`src/rtl/popcount25_tneuron_seq.sv`:
```
// ---------------------------------------------------------------------------
// popcount25_tneuron_seq
//
// Sequencer for one ternary neuron with fan-in 25*N_CHUNKS. A single shared
// 25-input popcount core is time-multiplexed: each chunk's positive mask and
// then its negative mask are sent through the core, and the two counts are
// accumulated separately. After the last chunk the neuron produces a ternary
// activation from the difference of the two sums, compared against a dead zone.
//
// Ports
//   clk        clock; all state changes on the rising edge
//   rst_n      synchronous active-low reset
//   in_valid   chunk valid
//   in_ready   chunk accepted when in_valid & in_ready (LOAD only)
//   in_pos     input bits with weight +1
//   in_neg     input bits with weight -1
//   cfg_thr    dead-zone threshold, captured with chunk 0
//   pc_in      registered vector presented to the shared popcount core
//   pc_cnt     combinational popcount of pc_in from the core (0..31)
//   out_valid  activation valid
//   out_ready  activation consumed when out_valid & out_ready
//   out_act    01 = +1, 11 = -1, 00 = 0
//   out_diff   signed acc_pos - acc_neg
//   busy       low only when idle in LOAD waiting for chunk 0
// ---------------------------------------------------------------------------
module popcount25_tneuron_seq #(
    parameter int N_CHUNKS = 4,
    parameter int ACC_W    = 8
) (
    input  logic               clk,
    input  logic               rst_n,
    input  logic               in_valid,
    output logic               in_ready,
    input  logic [24:0]        in_pos,
    input  logic [24:0]        in_neg,
    input  logic [ACC_W-1:0]   cfg_thr,
    output logic [24:0]        pc_in,
    input  logic [4:0]         pc_cnt,
    output logic               out_valid,
    input  logic               out_ready,
    output logic [1:0]         out_act,
    output logic signed [ACC_W:0] out_diff,
    output logic               busy
);

    localparam int CNT_W = (N_CHUNKS > 1) ? $clog2(N_CHUNKS) : 1;
    // Wide enough to hold acc + pc_cnt without wrapping, even for small ACC_W.
    localparam int SUM_W = ((ACC_W > 5) ? ACC_W : 5) + 1;

    localparam logic [ACC_W-1:0] ACC_MAX    = '1;
    localparam logic [CNT_W-1:0] LAST_CHUNK = CNT_W'(N_CHUNKS - 1);

    typedef enum logic [1:0] {
        S_LOAD = 2'd0,
        S_POS  = 2'd1,
        S_NEG  = 2'd2,
        S_OUT  = 2'd3
    } state_t;

    state_t             state_q,     state_d;
    logic [CNT_W-1:0]   chunk_cnt_q, chunk_cnt_d;
    logic [ACC_W-1:0]   acc_pos_q,   acc_pos_d;
    logic [ACC_W-1:0]   acc_neg_q,   acc_neg_d;
    logic [ACC_W-1:0]   thr_q,       thr_d;
    logic [24:0]        pos_q,       pos_d;
    logic [24:0]        neg_q,       neg_d;
    logic [24:0]        pc_in_q,     pc_in_d;

    // Saturating accumulate; pc_cnt above 25 is taken at face value.
    function automatic logic [ACC_W-1:0] sat_add(input logic [ACC_W-1:0] acc,
                                                 input logic [4:0]       cnt);
        logic [SUM_W-1:0] sum;
        sum = SUM_W'(acc) + SUM_W'(cnt);
        return (sum > SUM_W'(ACC_MAX)) ? ACC_MAX : sum[ACC_W-1:0];
    endfunction

    // ------------------------------------------------------------------
    // Next-state and datapath
    // ------------------------------------------------------------------
    always_comb begin
        // NOTE: every signal gets a default before the case so no path
        // leaves it unassigned, which would otherwise infer a latch.
        state_d     = state_q;
        chunk_cnt_d = chunk_cnt_q;
        acc_pos_d   = acc_pos_q;
        acc_neg_d   = acc_neg_q;
        thr_d       = thr_q;
        pos_d       = pos_q;
        neg_d       = neg_q;
        pc_in_d     = pc_in_q;
        in_ready    = 1'b0;

        unique case (state_q)
            S_LOAD: begin
                in_ready = 1'b1;
                if (in_valid) begin
                    pos_d   = in_pos;
                    neg_d   = in_neg;
                    // pc_in is registered, so load it on the way into POS.
                    pc_in_d = in_pos;
                    state_d = S_POS;
                    if (chunk_cnt_q == '0) begin
                        acc_pos_d = '0;
                        acc_neg_d = '0;
                        thr_d     = cfg_thr;
                    end
                end
            end
            S_POS: begin
                acc_pos_d = sat_add(acc_pos_q, pc_cnt);
                pc_in_d   = neg_q;
                state_d   = S_NEG;
            end
            S_NEG: begin
                acc_neg_d = sat_add(acc_neg_q, pc_cnt);
                pc_in_d   = '0;
                if (chunk_cnt_q == LAST_CHUNK) begin
                    chunk_cnt_d = '0;
                    state_d     = S_OUT;
                end else begin
                    chunk_cnt_d = chunk_cnt_q + CNT_W'(1);
                    state_d     = S_LOAD;
                end
            end
            S_OUT: begin
                if (out_ready) begin
                    state_d = S_LOAD;
                end
            end
            default: begin
                state_d = S_LOAD;
            end
        endcase
    end

    // ------------------------------------------------------------------
    // State registers (synchronous reset aborts any evaluation in flight)
    // ------------------------------------------------------------------
    always_ff @(posedge clk) begin
        // NOTE: non-blocking assignments so every flop samples the values
        // from before this edge, independent of statement order.
        if (!rst_n) begin
            state_q     <= S_LOAD;
            chunk_cnt_q <= '0;
            acc_pos_q   <= '0;
            acc_neg_q   <= '0;
            thr_q       <= '0;
            pos_q       <= '0;
            neg_q       <= '0;
            pc_in_q     <= '0;
        end else begin
            state_q     <= state_d;
            chunk_cnt_q <= chunk_cnt_d;
            acc_pos_q   <= acc_pos_d;
            acc_neg_q   <= acc_neg_d;
            thr_q       <= thr_d;
            pos_q       <= pos_d;
            neg_q       <= neg_d;
            pc_in_q     <= pc_in_d;
        end
    end

    // ------------------------------------------------------------------
    // Outputs: all derived from registers, so they hold steady in OUT.
    // ------------------------------------------------------------------
    logic signed [ACC_W+1:0] diff_ext;
    logic signed [ACC_W+1:0] thr_ext;

    assign pc_in     = pc_in_q;
    assign out_valid = (state_q == S_OUT);
    assign busy      = !((state_q == S_LOAD) && (chunk_cnt_q == '0));
    assign out_diff  = $signed({1'b0, acc_pos_q}) - $signed({1'b0, acc_neg_q});

    // One extra bit so -thr_q cannot overflow the comparison.
    assign diff_ext  = {out_diff[ACC_W], out_diff};
    assign thr_ext   = {2'b00, thr_q};

    always_comb begin
        out_act = 2'b00;
        if (diff_ext > thr_ext) begin
            out_act = 2'b01;
        end else if (diff_ext < -thr_ext) begin
            out_act = 2'b11;
        end
    end

endmodule

```
`config.mk`:
```
export PLATFORM = ihp-sg13g2
export DESIGN_NAME = popcount25_tneuron_seq
export DESIGN_NICKNAME = d
export VERILOG_FILES = /design/src/rtl/popcount25_tneuron_seq.sv
export SDC_FILE = /design/constraint.sdc
export NUM_CORES = 1
export LEC_CHECK = 0
export BUFFER_PORTS_ARGS = -buffer_cell sg13g2_buf_2
export CAP_MARGIN = 20
export CELL_PAD_IN_SITES_DETAIL_PLACEMENT = 0
export CELL_PAD_IN_SITES_GLOBAL_PLACEMENT = 1
export CORE_UTILIZATION = 39
export CTS_CLUSTER_SIZE = 6
export DETAILED_ROUTE_END_ITERATION = 12
export GPL_ROUTABILITY_DRIVEN = 1
export GPL_TIMING_DRIVEN = 0
export MAX_ROUTING_LAYER = Metal4
export PLACE_DENSITY = 0.73
export SYNTH_ARGS = -nofsm -noshare
export SYNTH_HDL_FRONTEND = slang
export SYNTH_SLANG_ARGS = --single-unit
```
`constraint.sdc`:
```
create_clock -name clk -period 4.7 [get_ports clk]
set_input_delay 0 -clock clk [delete_from_list [all_inputs] [get_ports clk]]
set_output_delay 0 -clock clk [all_outputs]
set_load 0.005 [all_outputs]
```
`ihp-sg13g2_excerpts/config.mk`:
```
# Excerpt of ihp-sg13g2/config.mk
# A value set with ?= is a default, which the design's own settings replace.
export DONT_USE_CELLS += \
sg13g2_lgcp_1 \
sg13g2_sighold \
sg13g2_slgcp_1 \
sg13g2_dfrbp_2
export IO_PLACER_V ?= Metal2
export IO_PLACER_H ?= Metal3
export CORE_MARGIN ?= 17.5
export PLACE_DENSITY ?= 0.65
export MIN_ROUTING_LAYER    ?= Metal2
export MAX_ROUTING_LAYER    ?= Metal5
```
`ihp-sg13g2_excerpts/tech.lef`:
```
# Excerpt of ihp-sg13g2/lef/sg13g2_tech.lef
LAYER Metal1
  TYPE ROUTING ;
  DIRECTION HORIZONTAL ;
  PITCH 0.42 ;
  WIDTH 0.16 ;
END Metal1
LAYER Metal2
  TYPE ROUTING ;
  DIRECTION VERTICAL ;
  PITCH 0.48 ;
  WIDTH 0.20 ;
END Metal2
LAYER Metal3
  TYPE ROUTING ;
  DIRECTION HORIZONTAL ;
  PITCH 0.42 ;
  WIDTH 0.20 ;
END Metal3
LAYER Metal4
  TYPE ROUTING ;
  DIRECTION VERTICAL ;
  PITCH 0.48 ;
  WIDTH 0.20 ;
END Metal4
LAYER Metal5
  TYPE ROUTING ;
  DIRECTION HORIZONTAL ;
  PITCH 0.42 ;
  WIDTH 0.20 ;
END Metal5
# Excerpt of ihp-sg13g2/lef/sg13g2_stdcell.lef
SITE CoreSite
  CLASS CORE ;
  SIZE 0.48 BY 3.78 ;
END CoreSite
```
`ihp-sg13g2_excerpts/setRC.tcl`:
```
# Excerpt of ihp-sg13g2/setRC.tcl
# Resistance in kohm and capacitance in pF, per um of wire. Final timing uses extracted values instead.
set_layer_rc -layer Metal2 -resistance 2.53519E-03 -capacitance 1.69121E-04
set_layer_rc -layer Metal3 -resistance 1.54329E-03 -capacitance 1.82832E-04
set_layer_rc -layer Metal4 -resistance 6.31424E-04 -capacitance 1.66454E-04
set_layer_rc -layer Metal5 -resistance 6.84051E-04 -capacitance 8.57431E-05
set_wire_rc -signal -resistance 2.07259E-03 -capacitance 1.73072E-04
set_wire_rc -clock -resistance 2.48603E-03 -capacitance 1.44812E-04
```
`ihp-sg13g2_excerpts/cells.lib`:
```
/* An excerpt, not the whole library; the values are those that the flow read. Cells: for some kinds
   of gate, the type with the most total area after synthesis (run 1). Some cells of the worst setup
   path after layout (run 1) are included. Delay tables are given for some arcs of that path, cut to
   the rows and columns near its slews and loads. Where several tables fit an arc's edges, the
   slowest sets its delay; tables that set no delay on this path are left out. The other tables are
   samples, cut to their first index points. Everything else is left out. */
/* ihp-sg13g2/lib/sg13g2_stdcell_typ_1p20V_25C.lib */
library (sg13g2_stdcell_typ_1p20V_25C) {
  delay_model : table_lookup;
  capacitive_load_unit (1,pf);
  leakage_power_unit : "1pW";
  time_unit : "1ns";
  voltage_unit : "1V";
  nom_temperature : 25;
  nom_voltage : 1.2;
  operating_conditions (sg13g2_stdcell_typ_1p20V_25C) {
    process : 1;
    temperature : 25;
    voltage : 1.2;
  }
  lu_table_template (TIMING_DELAY_7x7ds1) {
    variable_1 : input_net_transition;
    variable_2 : total_output_net_capacitance;
  }
  power_lut_template (passive_POWER_7x1ds1) {
    variable_1 : input_transition_time;
  }
  cell (sg13g2_a221oi_1) {
    area : 14.5152;
    cell_leakage_power : 157.856;
    pin (Y) {
      direction : "output";
      function : "!((A1*A2)+(B1*B2)+C1)";
      max_capacitance : 0.3;
    }
    pin (A1) {
      direction : "input";
      capacitance : 0.00296655;
    }
    pin (A2) {
      direction : "input";
      capacitance : 0.00300247;
    }
    pin (B1) {
      direction : "input";
      capacitance : 0.00292453;
    }
    pin (B2) {
      direction : "input";
      capacitance : 0.00302059;
    }
    pin (C1) {
      direction : "input";
      capacitance : 0.0028559;
    }
  }
  cell (sg13g2_buf_4) {
    area : 14.5152;
    pin (X) {
      direction : "output";
      function : "A";
      max_capacitance : 1.2;
      timing () {
        related_pin : "A";
        timing_sense : positive_unate;
        timing_type : combinational;
        cell_rise (TIMING_DELAY_7x7ds1) {
          index_1 ("0.0186, 0.0966");
          index_2 ("0.001, 0.0936");
          values ( \
            "0.0708627, 0.146472", \
            "0.112562, 0.189354" \
          );
        }
      }
    }
    pin (A) {
      direction : "input";
      capacitance : 0.00370215;
    }
  }
  cell (sg13g2_dfrbpq_1) {
    area : 48.9888;
    cell_leakage_power : 510.516;
    pin (Q) {
      direction : "output";
      function : "IQ";
      max_capacitance : 0.3;
      timing () {
        related_pin : "CLK";
        timing_sense : non_unate;
        timing_type : rising_edge;
        cell_rise (TIMING_DELAY_7x7ds1) {
          index_1 ("0.0186, 0.0966, 0.174");
          index_2 ("0.001, 0.0234, 0.039");
          values ( \
            "0.156312, 0.221556, 0.264872", \
            "0.193883, 0.259702, 0.303134", \
            "0.219552, 0.28525, 0.328671" \
          );
        }
      }
    }
    pin (CLK) {
      direction : "input";
      capacitance : 0.00276968;
      internal_power () {
        rise_power (passive_POWER_7x1ds1) {
          index_1 ("0.0186, 0.0966");
          values ( \
            "0.0110468, 0.0106605" \
          );
        }
      }
    }
    pin (D) {
      direction : "input";
      capacitance : 0.00141962;
    }
    pin (RESET_B) {
      direction : "input";
      capacitance : 0.00508666;
    }
    ff (IQ,IQN) {
      clear : "RESET_B'";
      clocked_on : "CLK";
      next_state : "D";
    }
  }
  cell (sg13g2_nand2_1) {
    area : 7.2576;
    cell_leakage_power : 81.2456;
    pin (Y) {
      direction : "output";
      function : "!(A*B)";
      max_capacitance : 0.3;
    }
    pin (A) {
      direction : "input";
      capacitance : 0.00288593;
    }
    pin (B) {
      direction : "input";
      capacitance : 0.00297812;
    }
  }
  cell (sg13g2_nor4_2) {
    area : 21.7728;
    pin (Y) {
      direction : "output";
      function : "!(A+B+C+D)";
      max_capacitance : 0.6;
      timing () {
        related_pin : "C";
        timing_sense : negative_unate;
        timing_type : combinational;
        cell_fall (TIMING_DELAY_7x7ds1) {
          index_1 ("0.0966, 0.174, 0.3294, 0.6408");
          index_2 ("0.001, 0.0468");
          values ( \
            "0.0563988, 0.127426", \
            "0.0725338, 0.163737", \
            "0.0937531, 0.218597", \
            "0.120818, 0.298236" \
          );
        }
      }
    }
    pin (A) {
      direction : "input";
      capacitance : 0.00575888;
    }
    pin (B) {
      direction : "input";
      capacitance : 0.00571716;
    }
    pin (C) {
      direction : "input";
      capacitance : 0.00567206;
    }
    pin (D) {
      direction : "input";
      capacitance : 0.00553397;
    }
  }
  cell (sg13g2_o21ai_1) {
    area : 9.072;
    cell_leakage_power : 126.64;
    pin (Y) {
      direction : "output";
      function : "!((A1+A2)*B1)";
      max_capacitance : 0.3;
      timing () {
        related_pin : "A2";
        timing_sense : negative_unate;
        timing_type : combinational;
        cell_rise (TIMING_DELAY_7x7ds1) {
          index_1 ("0.0186, 0.0966");
          index_2 ("0.001, 0.0234, 0.039");
          values ( \
            "0.0584838, 0.216364, 0.323736", \
            "0.0878974, 0.251992, 0.359716" \
          );
        }
      }
    }
    pin (A1) {
      direction : "input";
      capacitance : 0.00337155;
    }
    pin (A2) {
      direction : "input";
      capacitance : 0.0033406;
    }
    pin (B1) {
      direction : "input";
      capacitance : 0.00320963;
    }
  }
  cell (sg13g2_xor2_1) {
    area : 14.5152;
    pin (X) {
      direction : "output";
      function : "(A^B)";
      max_capacitance : 0.3;
      timing () {
        related_pin : "A";
        timing_sense : positive_unate;
        timing_type : combinational;
        when : "!B";
        cell_rise (TIMING_DELAY_7x7ds1) {
          index_1 ("0.0186, 0.0966");
          index_2 ("0.001, 0.0234, 0.039");
          values ( \
            "0.0718354, 0.20564, 0.296091", \
            "0.108702, 0.241829, 0.332504" \
          );
        }
      }
    }
    pin (A) {
      direction : "input";
      capacitance : 0.00574527;
    }
    pin (B) {
      direction : "input";
      capacitance : 0.00513561;
    }
  }
}
```
# Use of the excerpt's cells after synthesis (run 1)
# synth_cells_by_type
cell_type	count	area_um2
dfrbpq_1	78	3821.1
o21ai_1	97	880.0
a221oi_1	35	508.0
nand2_1	66	479.0
buf_4	3	43.5
nor4_2	2	43.5
xor2_1	3	43.5
other types (24)	335	3009.6
total	619	8828.4

# Slew, load and delay along the final worst setup path (run 1)
# Loads are pin plus wire capacitance. Wire resistance can move a delay away from a plain table lookup.
# layout_launch
path_type	reg2out
launch_clk_at_ns	0.2936
# layout_path_arcs
cell_type	pins	edges	wire_delay_in_ns	input_transition_ns	load_cap_pF	arc_delay_ns	t_out_ns
dfrbpq_1	CLK to Q	rise to rise	0.0000	0.0274	0.0045	0.1708	0.4644
buf_4	A to X	rise to rise	0.0000	0.0297	0.0244	0.0957	0.5601
buf_1	A to X	rise to rise	0.0003	0.0403	0.0381	0.1654	0.7258
nor2b_1	A to Y	rise to fall	0.0009	0.1606	0.0073	0.0796	0.8063
o21ai_1	A2 to Y	fall to rise	0.0000	0.0541	0.0041	0.0938	0.9002
buf_2	A to X	rise to rise	0.0000	0.0796	0.0236	0.1203	1.0205
xor2_1	A to X	rise to rise	0.0001	0.0590	0.0271	0.2457	1.2663
nor3_1	A to Y	rise to fall	0.0006	0.2443	0.0051	0.1067	1.3735
o21ai_1	A1 to Y	fall to rise	0.0000	0.0711	0.0084	0.1383	1.5119
nand2_1	B to Y	rise to fall	0.0001	0.1193	0.0092	0.1042	1.6162
a221oi_1	B2 to Y	fall to rise	0.0001	0.0717	0.0038	0.1521	1.7684
a221oi_1	B2 to Y	rise to fall	0.0000	0.1176	0.0206	0.1775	1.9460
nor4_1	C to Y	fall to rise	0.0002	0.1741	0.0086	0.2326	2.1788
nor4_2	C to Y	rise to fall	0.0001	0.2076	0.0082	0.0926	2.2715
o21ai_1	A2 to Y	fall to rise	0.0001	0.0600	0.0059	0.1096	2.3811
buf_2	A to X	rise to rise	0.0001	0.0966	0.0086	0.1052	2.4864
# layout_capture
t_arrival_ns	2.4865
t_required_ns	4.7000
path_slack_ns	2.2135

==> reports/summary.txt, run 1 <==
area fraction of the dominant cell type after synthesis: 43.3%
Mapped Cells: 619
area leader, netlist: dfrbpq_1
Clk Tree Root Cell: buf_8
worst path required time: 4700 ps
detailed-route wire length: 22000 um
top layer in use: Metal4
Clock Sinks: 78
drt pass-1 iters: 5
Clk Latency, worst-skew pair: 300 ps
# DRC: 0
Clock Skews: 6.02 ps
Warnings, synthesis: 1
Pleak: 687 nW
status: finished with violations
total grt overflow: 0
die span in y: 185 um
Clock Tree Buf Depth: 2
Core Rows: 39
RSZ-0062 raised after global routing: no
max-fanout violation count: 1
Critical path buffers and inverters: 4
Min-Delay Path Depth: 3
CP max stage cell: xor2_1
I/O Buffers: 102
Worst-path clk slew: 30 ps
Worst path top cell family by delay: compound AO/OA/AOI/OAI gates
io pins: 106
Worst Path Max Fanout: 8
fin nets: 979
final max-slew violation count: 0
register area share after synthesis: 43.3%
distinct cell type count after synthesis: 31
Worst Setup End Kind: primary output
routability cong.: 0.666
Mapped Area: 8830 sq um
n_diodes: 0
fin crit share: 52.9%
largest net degree at the start of global routing: 17
# setup viols final: 0
Area growth syn-to-layout: 39.3%
Final HPWL DP: 17300 um
Worst-Margin Slew: 400 ps
post-route ant nets: 0
Startpoint Class: flop
Crit. Startpoint: acc_neg_q[1]$_SDFFE_PN0P_
Max Cap Viol: 0
initial antenna violation count: 0
R2R cell count: 13
Fillers: 1259
Metal2 Wirelength: 12300 um
worst setup path class: flop to primary output
First DRT Iteration DRCs: 264
Via density: 5.62
Peak supply drop: 7030 uV
setup TNS: 0 ps
CTS Buf Count: 17
DR WL Metal3: 9040 um
DR WL Metal4: 649 um
routed via count: 5122
reg2reg start: acc_neg_q[1]$_SDFFE_PN0P_
Crit path depth: 15
CTS tree: built
vias in the first global route: 5322
Die Span X: 185 um
Seq cells post-synth: 78
n_taps: 0
fmax: 0.402 GHz
Critical Path Most Common Cell: o21ai_1
HP Class: primary input to flop
failing checks: max-fanout violations
DIE AREA: 34400 sq um
PwrDens: 159 nW/um^2
WL per Instance: 24.1 um
All-Layer GR Usage: 12.1%
initial core utilization: 40.0%
global-route wire length before repair: 34300 um
CP Cell Sequence: buf_4 > buf_1 > nor2b_1 > o21ai_1 > buf_2 > xor2_1 > nor3_1 > o21ai_1 > nand2_1 > a221oi_1 > a221oi_1 > nor4_1 > nor4_2 > o21ai_1 > buf_2
Max-slew headroom: 84.0%
Synth area leaders: dfrbpq_1 43%, o21ai_1 10%, a221oi_1 5.8%
final critical-path required period: 2490 ps
Critical Path AT: 2490 ps
critical hold path startpoint: in_pos[15]
Power, Total: 1.96 mW
Slowest Stage Delay on Critical Path: 250 ps
final hold violation count: 0
Core Area: 22100 sq um
share of cells above drive strength 1: 14.6%
average cell area after synthesis: 14.3 sq um
H-tree depth: 4
top_reg_cell synth: dfrbpq_1
==> routing by layer <==
| layer | GRT usage [%] | vias up |
|---|---|---|
| Metal5 | - | - |
| Metal4 | 0.274 | 0 |
| Metal3 | 13.4 | 104 |
| Metal2 | 22.3 | 2295 |
| Metal1 | - | 2723 |
==> final cells by class <==
cell class              count  area, sq um  area share, %
plain buffers              52          468           3.81
clock buffers              17          749           6.09
clock inverters             2         10.9         0.0885
inverters                  52          283           2.30
multi-input cells         436         4250           34.6
flip-flops and latches     78         3820           31.1
tie cells                  78          566           4.60
repair buffers            197         2150           17.5
==> worst paths after layout <==
check,end,slack (ps)
setup / recovery,out_act[1],2210
hold / removal,pc_in[15]$_SDFFE_PN0P_,20
setup reg to reg,acc_neg_q[2]$_SDFFE_PN0P_,2780
hold reg to reg,pc_in[7]$_SDFFE_PN0P_,300
==> logic make-up (layout without fill, tap and decap cells) <==
family	count (synthesis)	after routing	synth area share [%]
simple gates	211	211	20.4
mux	9	9	1.85
flops	78	78	43.3
compound gates	200	200	23.3
buf+inv	104	320	8.51
other cells	1	78	0.0822
xor+xnor	16	16	2.63
==> power breakdown <==
part	internal, mW	switching, mW	total (mW)
Clock	0.510	0.221	0.732
Combinational	0.125	0.139	0.264
Sequential	0.949	0.0161	0.965
Total	1.58	0.376	1.96
==> cells in the final DEF, fill, tap and decap left out, drive strengths merged, types with 13 or more instances in the layout <==
cell type	instances
dfrbpq	78
nor3	14
nand3	35
nor2	39
nand2	66
nand2b	15
dlygate4sd3	59
o21ai	97
buf	207
xnor2	13
and2	17
a221oi	35
a21oi	48
tiehi	78
inv	54
==> timing repair <==
item,4_1_cts,5_1_grt
setup buffers,0,0
resized for setup,0,0
hold endpoints to repair,58,0
hold buffers,59,0
==> flip-flops by register name, indices dropped and copies added, names as in the netlist <==
signal and flops:
acc_neg_q 8, acc_pos_q 8, chunk_cnt_q 2, neg_q 25, pc_in 25, state_q 2
thr_q 8
==> worst register-to-register path, stage by stage, from the launching register on <==
cell and delay, ps:
dfrbpq_1 170, buf_4 100, buf_1 170, a22oi_1 130, nor3_1 150, nor3_1 80, o21ai_1 120, nor2_1 70
o21ai_1 200, and3_1 200, nand2_1 180, o21ai_1 80, a22oi_1 90, nor2_1 70
==> synth_stat cells (2+ instances only) <==
library cell,n
nor2_1,39
nor3_1,14
xor2_1,3
buf_4,3
nor4_1,5
a22oi_1,12
nor2b_2,2
a21oi_1,48
and2_1,17
nor4_2,2
xnor2_1,13
buf_1,43
and3_1,4
dfrbpq_1,78
a21o_1,8
nand3_1,35
nand2b_1,14
inv_1,52
o21ai_1,97
nand2_1,66
buf_8,4
mux2_1,9
nor2b_1,7
buf_2,2
nand3b_1,2
a221oi_1,35
==> per-stage QoR <==
| stage | area, sq um | hold slack [ps] | util [%] | std cells | setup WS [ps] |
|---|---|---|---|---|---|
| floorplan | 9390 | 109 | - | 696 | 2950 |
| global placement | 10300 | 176 | 46.7 | 798 | 2650 |
| detailed placement | 10600 | 179 | 47.9 | 834 | 2530 |
| CTS | 12300 | 0.757 | 55.7 | 912 | 2190 |
| global route | 12300 | 6.44 | 55.7 | 912 | 1940 |
| finish | 12300 | 19.1 | 55.7 | 912 | 2210 |
Power figures use the tool's default switching activity.
==> run 2: changes to the inputs <==
--- a/config.mk
+++ b/config.mk
@@ -15,7 +15,7 @@
 export GPL_ROUTABILITY_DRIVEN = 1
 export GPL_TIMING_DRIVEN = 0
 export MAX_ROUTING_LAYER = Metal4
-export PLACE_DENSITY = 0.73
+export PLACE_DENSITY = 0.76
 export SYNTH_ARGS = -nofsm -noshare
 export SYNTH_HDL_FRONTEND = slang
 export SYNTH_SLANG_ARGS = --single-unit
==> constraint.sdc (replaced) <==
create_clock -name clk -period 2.2 [get_ports clk]
set_input_delay 0 -clock clk [delete_from_list [all_inputs] [get_ports clk]]
set_output_delay 0 -clock clk [all_outputs]
set_load 0.005 [all_outputs]
==> run 2 against run 1 <==
  * Cell count rose by 2.7%
  * Critical endpoint unchanged
  * Sequential power rose by 110%
  * Utilization rose by 1.3 points
  * Die area did not move
  * Non-clock buffer count rose by 25
  * First-iteration DRC count rose by 17%
  * Largest cell class unchanged
  * The flow finishes with violations (max-fanout violations, negative setup slack)
  * Combinational power rose by 120%
==> reports/summary.txt, run 2 (synthesis results as in run 1) <==
final hold slack: 15.5 ps (-3.65 ps)
PwrDens: 335 nW/um^2 (+110%)
worst path required time: 2200 ps (-2500 ps)
n_taps: 0 (unchanged)
post-route ant nets: 0 (unchanged)
Clock Skews: 3.18 ps (-2.83 ps)
final critical-path required period: 2260 ps
Via density: 5.73 (+2.0%)
Metal2 Wirelength: 12800 um (+4.0%)
final hold violation count: 0 (unchanged)
Hold EP: thr_q[0]$_SDFFE_PN0P_
Critical path buffers and inverters: 4 (unchanged)
Clock Sinks: 78 (unchanged)
P_sw: 0.815 mW (+120%)
CTS tree: built
Clk Latency, worst-skew pair: 300 ps (about the same)
Critical Path AT: 2260 ps (-230 ps)
reg2reg start: acc_neg_q[1]$_SDFFE_PN0P_
initial core utilization: 40.0% (unchanged)
routed via count: 5368 (+4.8%)
Worst-path clk slew: 30 ps (about the same)
sequential group share of total power: 49.0% (-0.2 points)
status: finished with violations
CP Cell Sequence: buf_8 > xnor2_1 > nand2_1 > a221oi_1 > buf_2 > nor3_2 > o21ai_1 > a21oi_1 > a221oi_1 > a221oi_1 > buf_2 > nor4_2 > nor4_2 > o21ai_1 > buf_2
Max Cap Viol: 0 (unchanged)
Logic pwr share: 13.9% (+0.4 points)
Max-slew headroom: 84.9% (+0.90 points)
Power, Total: 4.21 mW (+110%)
All-Layer GR Usage: 12.6% (+0.44 points)
critical hold path startpoint: rst_n
final max-slew violation count: 0 (unchanged)
HP Class: primary input to flop
R2R cell count: 14 (+1)
worst setup path class: flop to primary output
initial antenna violation count: 0 (unchanged)
largest net degree at the start of global routing: 17 (unchanged)
Fillers: 1242 (-1.4%)
Sw Share: 19.4% (+0.18 points)
fin nets: 1004 (+2.6%)
n_diodes: 0 (unchanged)
vias in the first global route: 5304 (-0.34%)
Core Area: 22100 sq um (unchanged)
io pins: 106 (unchanged)
final worst setup slack: -62.3 ps (-2280 ps)
Pleak: 675 nW (-1.8%)
WL per Instance: 24.5 um (+1.6%)
failing checks: max-fanout violations, negative setup slack
Power Internal: 3.40 mW (+110%)
Core Util, Final: 57.0% (+1.3 points)
Core Rows: 39 (unchanged)
max-fanout violation count: 1 (unchanged)
Crit path depth: 15 (unchanged)
CP max stage cell: dfrbpq_2
multi-input gate area in the final layout: 4310 sq um (+1.5%)
Worst Path Max Fanout: 5 (-3)
register area: 3830 sq um (+0.14%)
Min-Delay Path Depth: 3 (unchanged)
# DRC: 0 (unchanged)
CTS Buf Count: 17 (unchanged)
total grt overflow: 0 (unchanged)
Clock Tree Buf Depth: 2 (unchanged)
DR WL Metal4: 853 um (+31%)
share of cells above drive strength 1: 16.1% (+1.5 points)
DR WL Metal3: 9320 um (+3.1%)
DIE AREA: 34400 sq um (unchanged)
clock share of power: 37.1% (-0.2 points)
fmax: 0.442 GHz
Die Span X: 185 um (unchanged)
Worst-Margin Slew: 378 ps (-22.5 ps)
Startpoint Class: flop
detailed-route wire length: 22900 um (+4.4%)
setup TNS: -124 ps (-124 ps)
I/O Buffers: 102 (unchanged)
# setup viols final: 2 (+2)
Clk Tree Root Cell: buf_8
Reg2Reg Setup Slack: 310 ps (-2470 ps)
commonest non-fill, non-tap cell in the layout: buf_2
die span in y: 185 um (unchanged)
RSZ-0062 raised after global routing: yes
Slowest Stage Delay on Critical Path: 210 ps (-40 ps)
reg2reg end: acc_neg_q[4]$_SDFFE_PN0P_
Worst path top cell family by delay: compound AO/OA/AOI/OAI gates
Crit. Startpoint: acc_pos_q[1]$_SDFFE_PN0P_
Peak supply drop: 3940 uV (-44%)
H-tree depth: 4 (unchanged)
Area growth syn-to-layout: 42.5%
commonest cells after routing, fill and taps aside: 108 x buf_2, 99 x buf_1, 97 x o21ai_1
routability cong.: 0.677 (+1.6%)
global-route wire length before repair: 35300 um (+3.1%)
Worst Setup End Kind: primary output
First DRT Iteration DRCs: 308 (+17%)
drt pass-1 iters: 4 (-1)
fin crit share: 103%
Final HPWL DP: 17600 um (+1.7%)
[run 2: cell count changes in the layout (fill, tap and decap cells not counted), moves of 3 or more]
cell,previous run,this run
buf_1,79,99
buf_2,104,108
dfrbpq_1,78,75
dfrbpq_2,0,3
nor3_1,14,10
nor3_2,0,4
[run 2: worst max-delay path by stage]
| stage | endpoint | slack (ps) |
|---|---|---|
| final | out_act[1] | -60 |
| after global routing | out_act[1] | -240 |
| after CTS | out_act[1] | -60 |
| after detailed placement | out_act[1] | -0.05 |
| after global placement | out_act[0] | 180 |
| after floorplan | out_act[0] | 450 |
[run 2: what timing repair did]
action	CTS	global route
gates resized for setup	15	8
setup buffers	18	10
hold buffers	59	0
pin swaps	16	14
endpoints found under the setup margin	2	2
endpoints found under the hold margin	59	0
[run 2: final cells by class]
| class | instances | area share (%) |
|---|---|---|
| tie | 78 | 4.50 |
| sequential | 78 | 30.4 |
| clock buffer | 17 | 5.96 |
| timing repair buffer | 225 | 19.2 |
| buffer | 49 | 3.30 |
| multi-input combinational | 436 | 34.3 |
| clock inverter | 2 | 0.0865 |
| inverter | 52 | 2.25 |
[run 2: routing by layer]
metal / vias to the layer above / track usage, % / part of all wire (%)
Metal1: 2768 / - / -
Metal5: - / - / 0
Metal2: 2448 / 24.1 / 56
Metal4: 0 / 0.131 / 3.7
Metal3: 152 / 13.3 / 41
[run 2: through the flow]
| step | std cells | instance area [sq um] | setup WS (ps) |
|---|---|---|---|
| final | 937 | 12600 | -62.3 |
| after global placement | 798 | 10300 | 178 |
| after global routing | 937 | 12600 | -241 |
| after CTS | 928 | 12500 | -64.1 |
| after floorplan | 696 | 9390 | 448 |
| after detailed placement | 834 | 10600 | -0.0488 |
[run 2: power by group through the flow]
stage	registers [mW]	clock network [mW]	logic, mW
after floorplan	2.07	0	0.298
after global placement	2.08	0	0.466
after detailed placement	2.08	0	0.498
after CTS	2.06	1.60	0.573
after global routing	2.07	1.64	0.646
final	2.07	1.56	0.584
[run 2: worst register-to-register path, stage delays in order (launching register included)]
cell	delay, ps
dfrbpq_2	220
buf_8	100
buf_1	80
buf_1	70
nor2_1	50
nor3_1	150
nor3_1	80
o21ai_1	130
nor2_1	70
o21ai_1	210
and3_1	200
nand2_1	180
a21oi_1	110
a21oi_1	50
nor2_1	60
==> run 3: changes to the inputs <==
--- a/config.mk
+++ b/config.mk
@@ -15,7 +15,8 @@
 export GPL_ROUTABILITY_DRIVEN = 1
 export GPL_TIMING_DRIVEN = 0
 export MAX_ROUTING_LAYER = Metal4
-export PLACE_DENSITY = 0.76
+export PLACE_DENSITY = 0.73
+export REMOVE_ABC_BUFFERS = 1
 export SYNTH_ARGS = -nofsm -noshare
 export SYNTH_HDL_FRONTEND = slang
 export SYNTH_SLANG_ARGS = --single-unit
==> constraint.sdc (replaced) <==
create_clock -name clk -period 2.7 [get_ports clk]
set_input_delay 0 -clock clk [delete_from_list [all_inputs] [get_ports clk]]
set_output_delay 0 -clock clk [all_outputs]
set_load 0.005 [all_outputs]
==> run 3 against run 2 <==
  * Setup slack improved by 280 ps
  * Combinational power shrank 24%
  * Flip-flop and latch count unchanged
  * Cell count fell by 5.1%
  * Utilization decreased by 2.3 points
  * Clock skew increased by 2.0 ps
  * Design area down 4.1%
  * Global-route usage down 0.52 points
  * Sequential share of layout area grew 1.3 points
  * The run ends with max-fanout violations unresolved
  * Clock-buffer cell count did not move
  * First-iteration DRC count decreased by 26%
  * Routed wire length is 5.7% lower
==> reports/summary.txt, run 3 (synthesis results as in run 1) <==
Final HPWL DP: 16600 um (-5.6%)
R2R cell count: 9 (-5)
Via density: 5.70 (-0.57%)
largest net degree at the start of global routing: 17 (unchanged)
CTS tree: built
vias in the first global route: 5260 (-0.83%)
# setup viols final: 0 (-2)
fin crit share: 92.1%
Core Util, Final: 54.7% (-2.3 points)
PwrDens: 282 nW/um^2 (-16%)
Core Rows: 39 (unchanged)
I/O Buffers: 105 (+2.9%)
Worst-Margin Slew: 390 ps (+12.4 ps)
Worst Path Max Fanout: 7 (+2)
All-Layer GR Usage: 12.0% (-0.52 points)
DIE AREA: 34400 sq um (unchanged)
worst path required time: 2700 ps (+500 ps)
share of cells above drive strength 1: 14.4% (-1.7 points)
drt pass-1 iters: 5 (+1)
reg2reg end: thr_q[1]$_SDFFE_PN0P_
routability cong.: 0.681 (+0.56%)
Hold EP: neg_q[8]$_SDFFE_PN0P_
Clk Tree Root Cell: buf_8
Clock Tree Buf Depth: 2 (unchanged)
Metal3 GRT Util: 13.5% (+0.23 points)
Worst Setup End Kind: primary output
Crit. Startpoint: acc_pos_q[0]$_SDFFE_PN0P_
reg2reg start: state_q[1]$_SDFFE_PN0P_
Clock Skews: 5.22 ps (+2.04 ps)
final max-slew violation count: 0 (unchanged)
initial core utilization: 40.0% (unchanged)
DR WL Metal4: 561 um (-34%)
CTS resizes: 0 (-15)
Die Span X: 185 um (unchanged)
Pleak: 701 nW (+3.9%)
die span in y: 185 um (unchanged)
Metal2 Use GR: 22.1% (-2.0 points)
final critical-path required period: 2490 ps
CTS Buf Count: 17 (unchanged)
status: finished with violations
n_diodes: 0 (unchanged)
Min-Delay Path Depth: 4 (+1)
WL per Instance: 24.3 um (-0.63%)
Fillers: 1240 (-0.16%)
Metal2 Wirelength: 11700 um (-8.3%)
initial antenna violation count: 0 (unchanged)
DR WL Metal3: 9360 um (+0.41%)
fmax: 0.402 GHz
post-route ant nets: 0 (unchanged)
most used routing layer: Metal2
H-tree depth: 4 (unchanged)
worst setup path class: flop to primary output
global-route wire length before repair: 34200 um (-3.2%)
Reg2Reg Setup Slack: 550 ps (+240 ps)
RSZ-0062 raised after global routing: no
io pins: 106 (unchanged)
register area: 3820 sq um (-0.14%)
Peak supply drop: 5480 uV (+39%)
Clock Sinks: 78 (unchanged)
multi-input gate area in the final layout: 4250 sq um (-1.5%)
Clk Latency, worst-skew pair: 300 ps (about the same)
Area growth syn-to-layout: 36.7%
critical hold path startpoint: in_valid
setup TNS: 0 ps (+124 ps)
failing checks: max-fanout violations
routed via count: 5064 (-5.7%)
Startpoint Class: flop
fin nets: 956 (-4.8%)
max-fanout violation count: 1 (unchanged)
Critical Path AT: 2490 ps (+230 ps)
First DRT Iteration DRCs: 227 (-26%)
detailed-route wire length: 21600 um (-5.7%)
Max Cap Viol: 0 (unchanged)
HP Class: primary input to flop
n_taps: 0 (unchanged)
Core Area: 22100 sq um (unchanged)
commonest non-fill, non-tap cell in the layout: buf_2
Metal4 Resource Use GR: 0.144% (+0.013 points)
# DRC: 0 (unchanged)
total grt overflow: 0 (unchanged)
commonest cells after routing, fill and taps aside: 106 x buf_2, 97 x o21ai_1, 78 x dfrbpq_1, 78 x tiehi, 66 x nand2_1
Max-slew headroom: 84.4% (-0.50 points)
final hold violation count: 0 (unchanged)
Worst-path clk slew: 30 ps (about the same)
## run 3: cell count changes in the layout (fill, tap and decap cells not counted), sizes merged
cell	delta
buf	-50
dlygate4sd3	+2
## run 3: area by class of cell
class,count,area share (%)
Inverter,52,2.35
Timing Repair Buffer,226,19.8
Clock buffer,17,6.21
Sequential cell,78,31.7
Tie cell,78,4.69
Clock inverter,2,0.0902
Multi-Input combinational cell,436,35.2
## run 3: power breakdown
group	internal [mW]	switching, mW
sequential	1.65	0.0306
combinational	0.209	0.234
clock	0.888	0.388
## run 3: worst max path at each step
stage	end	depth (start not counted)
3_3_place_gp	neg_q[5]$_SDFFE_PN0P_	4
6_report	out_act[0]	13
3_5_place_dp	out_act[0]	11
4_1_cts	out_act[0]	12
2_1_floorplan	neg_q[0]$_SDFFE_PN0P_	4
5_1_grt	out_act[0]	12
## run 3: worst max-delay path: stages, from the launching register on
cell and delay (ps):
dfrbpq_1 230, nand2b_2 170, o21ai_1 260, xor2_1 300
nor3_1 110, o21ai_1 140, nand2_1 100, a221oi_1 160
a221oi_1 100, buf_2 120, nor4_2 170, nor4_2 90
o21ai_1 110, buf_2 110
## run 3: metal layers
metal / vias to the layer above / part of all wire [%]
Metal5: - / 0
Metal4: 0 / 2.6
Metal3: 113 / 43
Metal2: 2270 / 54
Metal1: 2681 / -
## run 3: per-stage QoR
stage               total power [mW]  setup WS [ps]  instance area [sq um]  hold WS (ps)  instances
global route                    3.53           9.24                  12100          76.3        889
CTS                             3.42            177                  12000          64.9        885
global placement                2.06          -1690                   9870           176        749
detailed placement              2.08            508                  10300           176        805
finish                          3.40            213                  12100          73.1        889
floorplan                       1.91          -73.8                   8920          86.5        644
## run 3: what timing repair did
item,CTS,global route
setup endpoints to repair,0,2
hold buffers,61,0
endpoints found under the hold margin,61,0
setup buffers,0,4
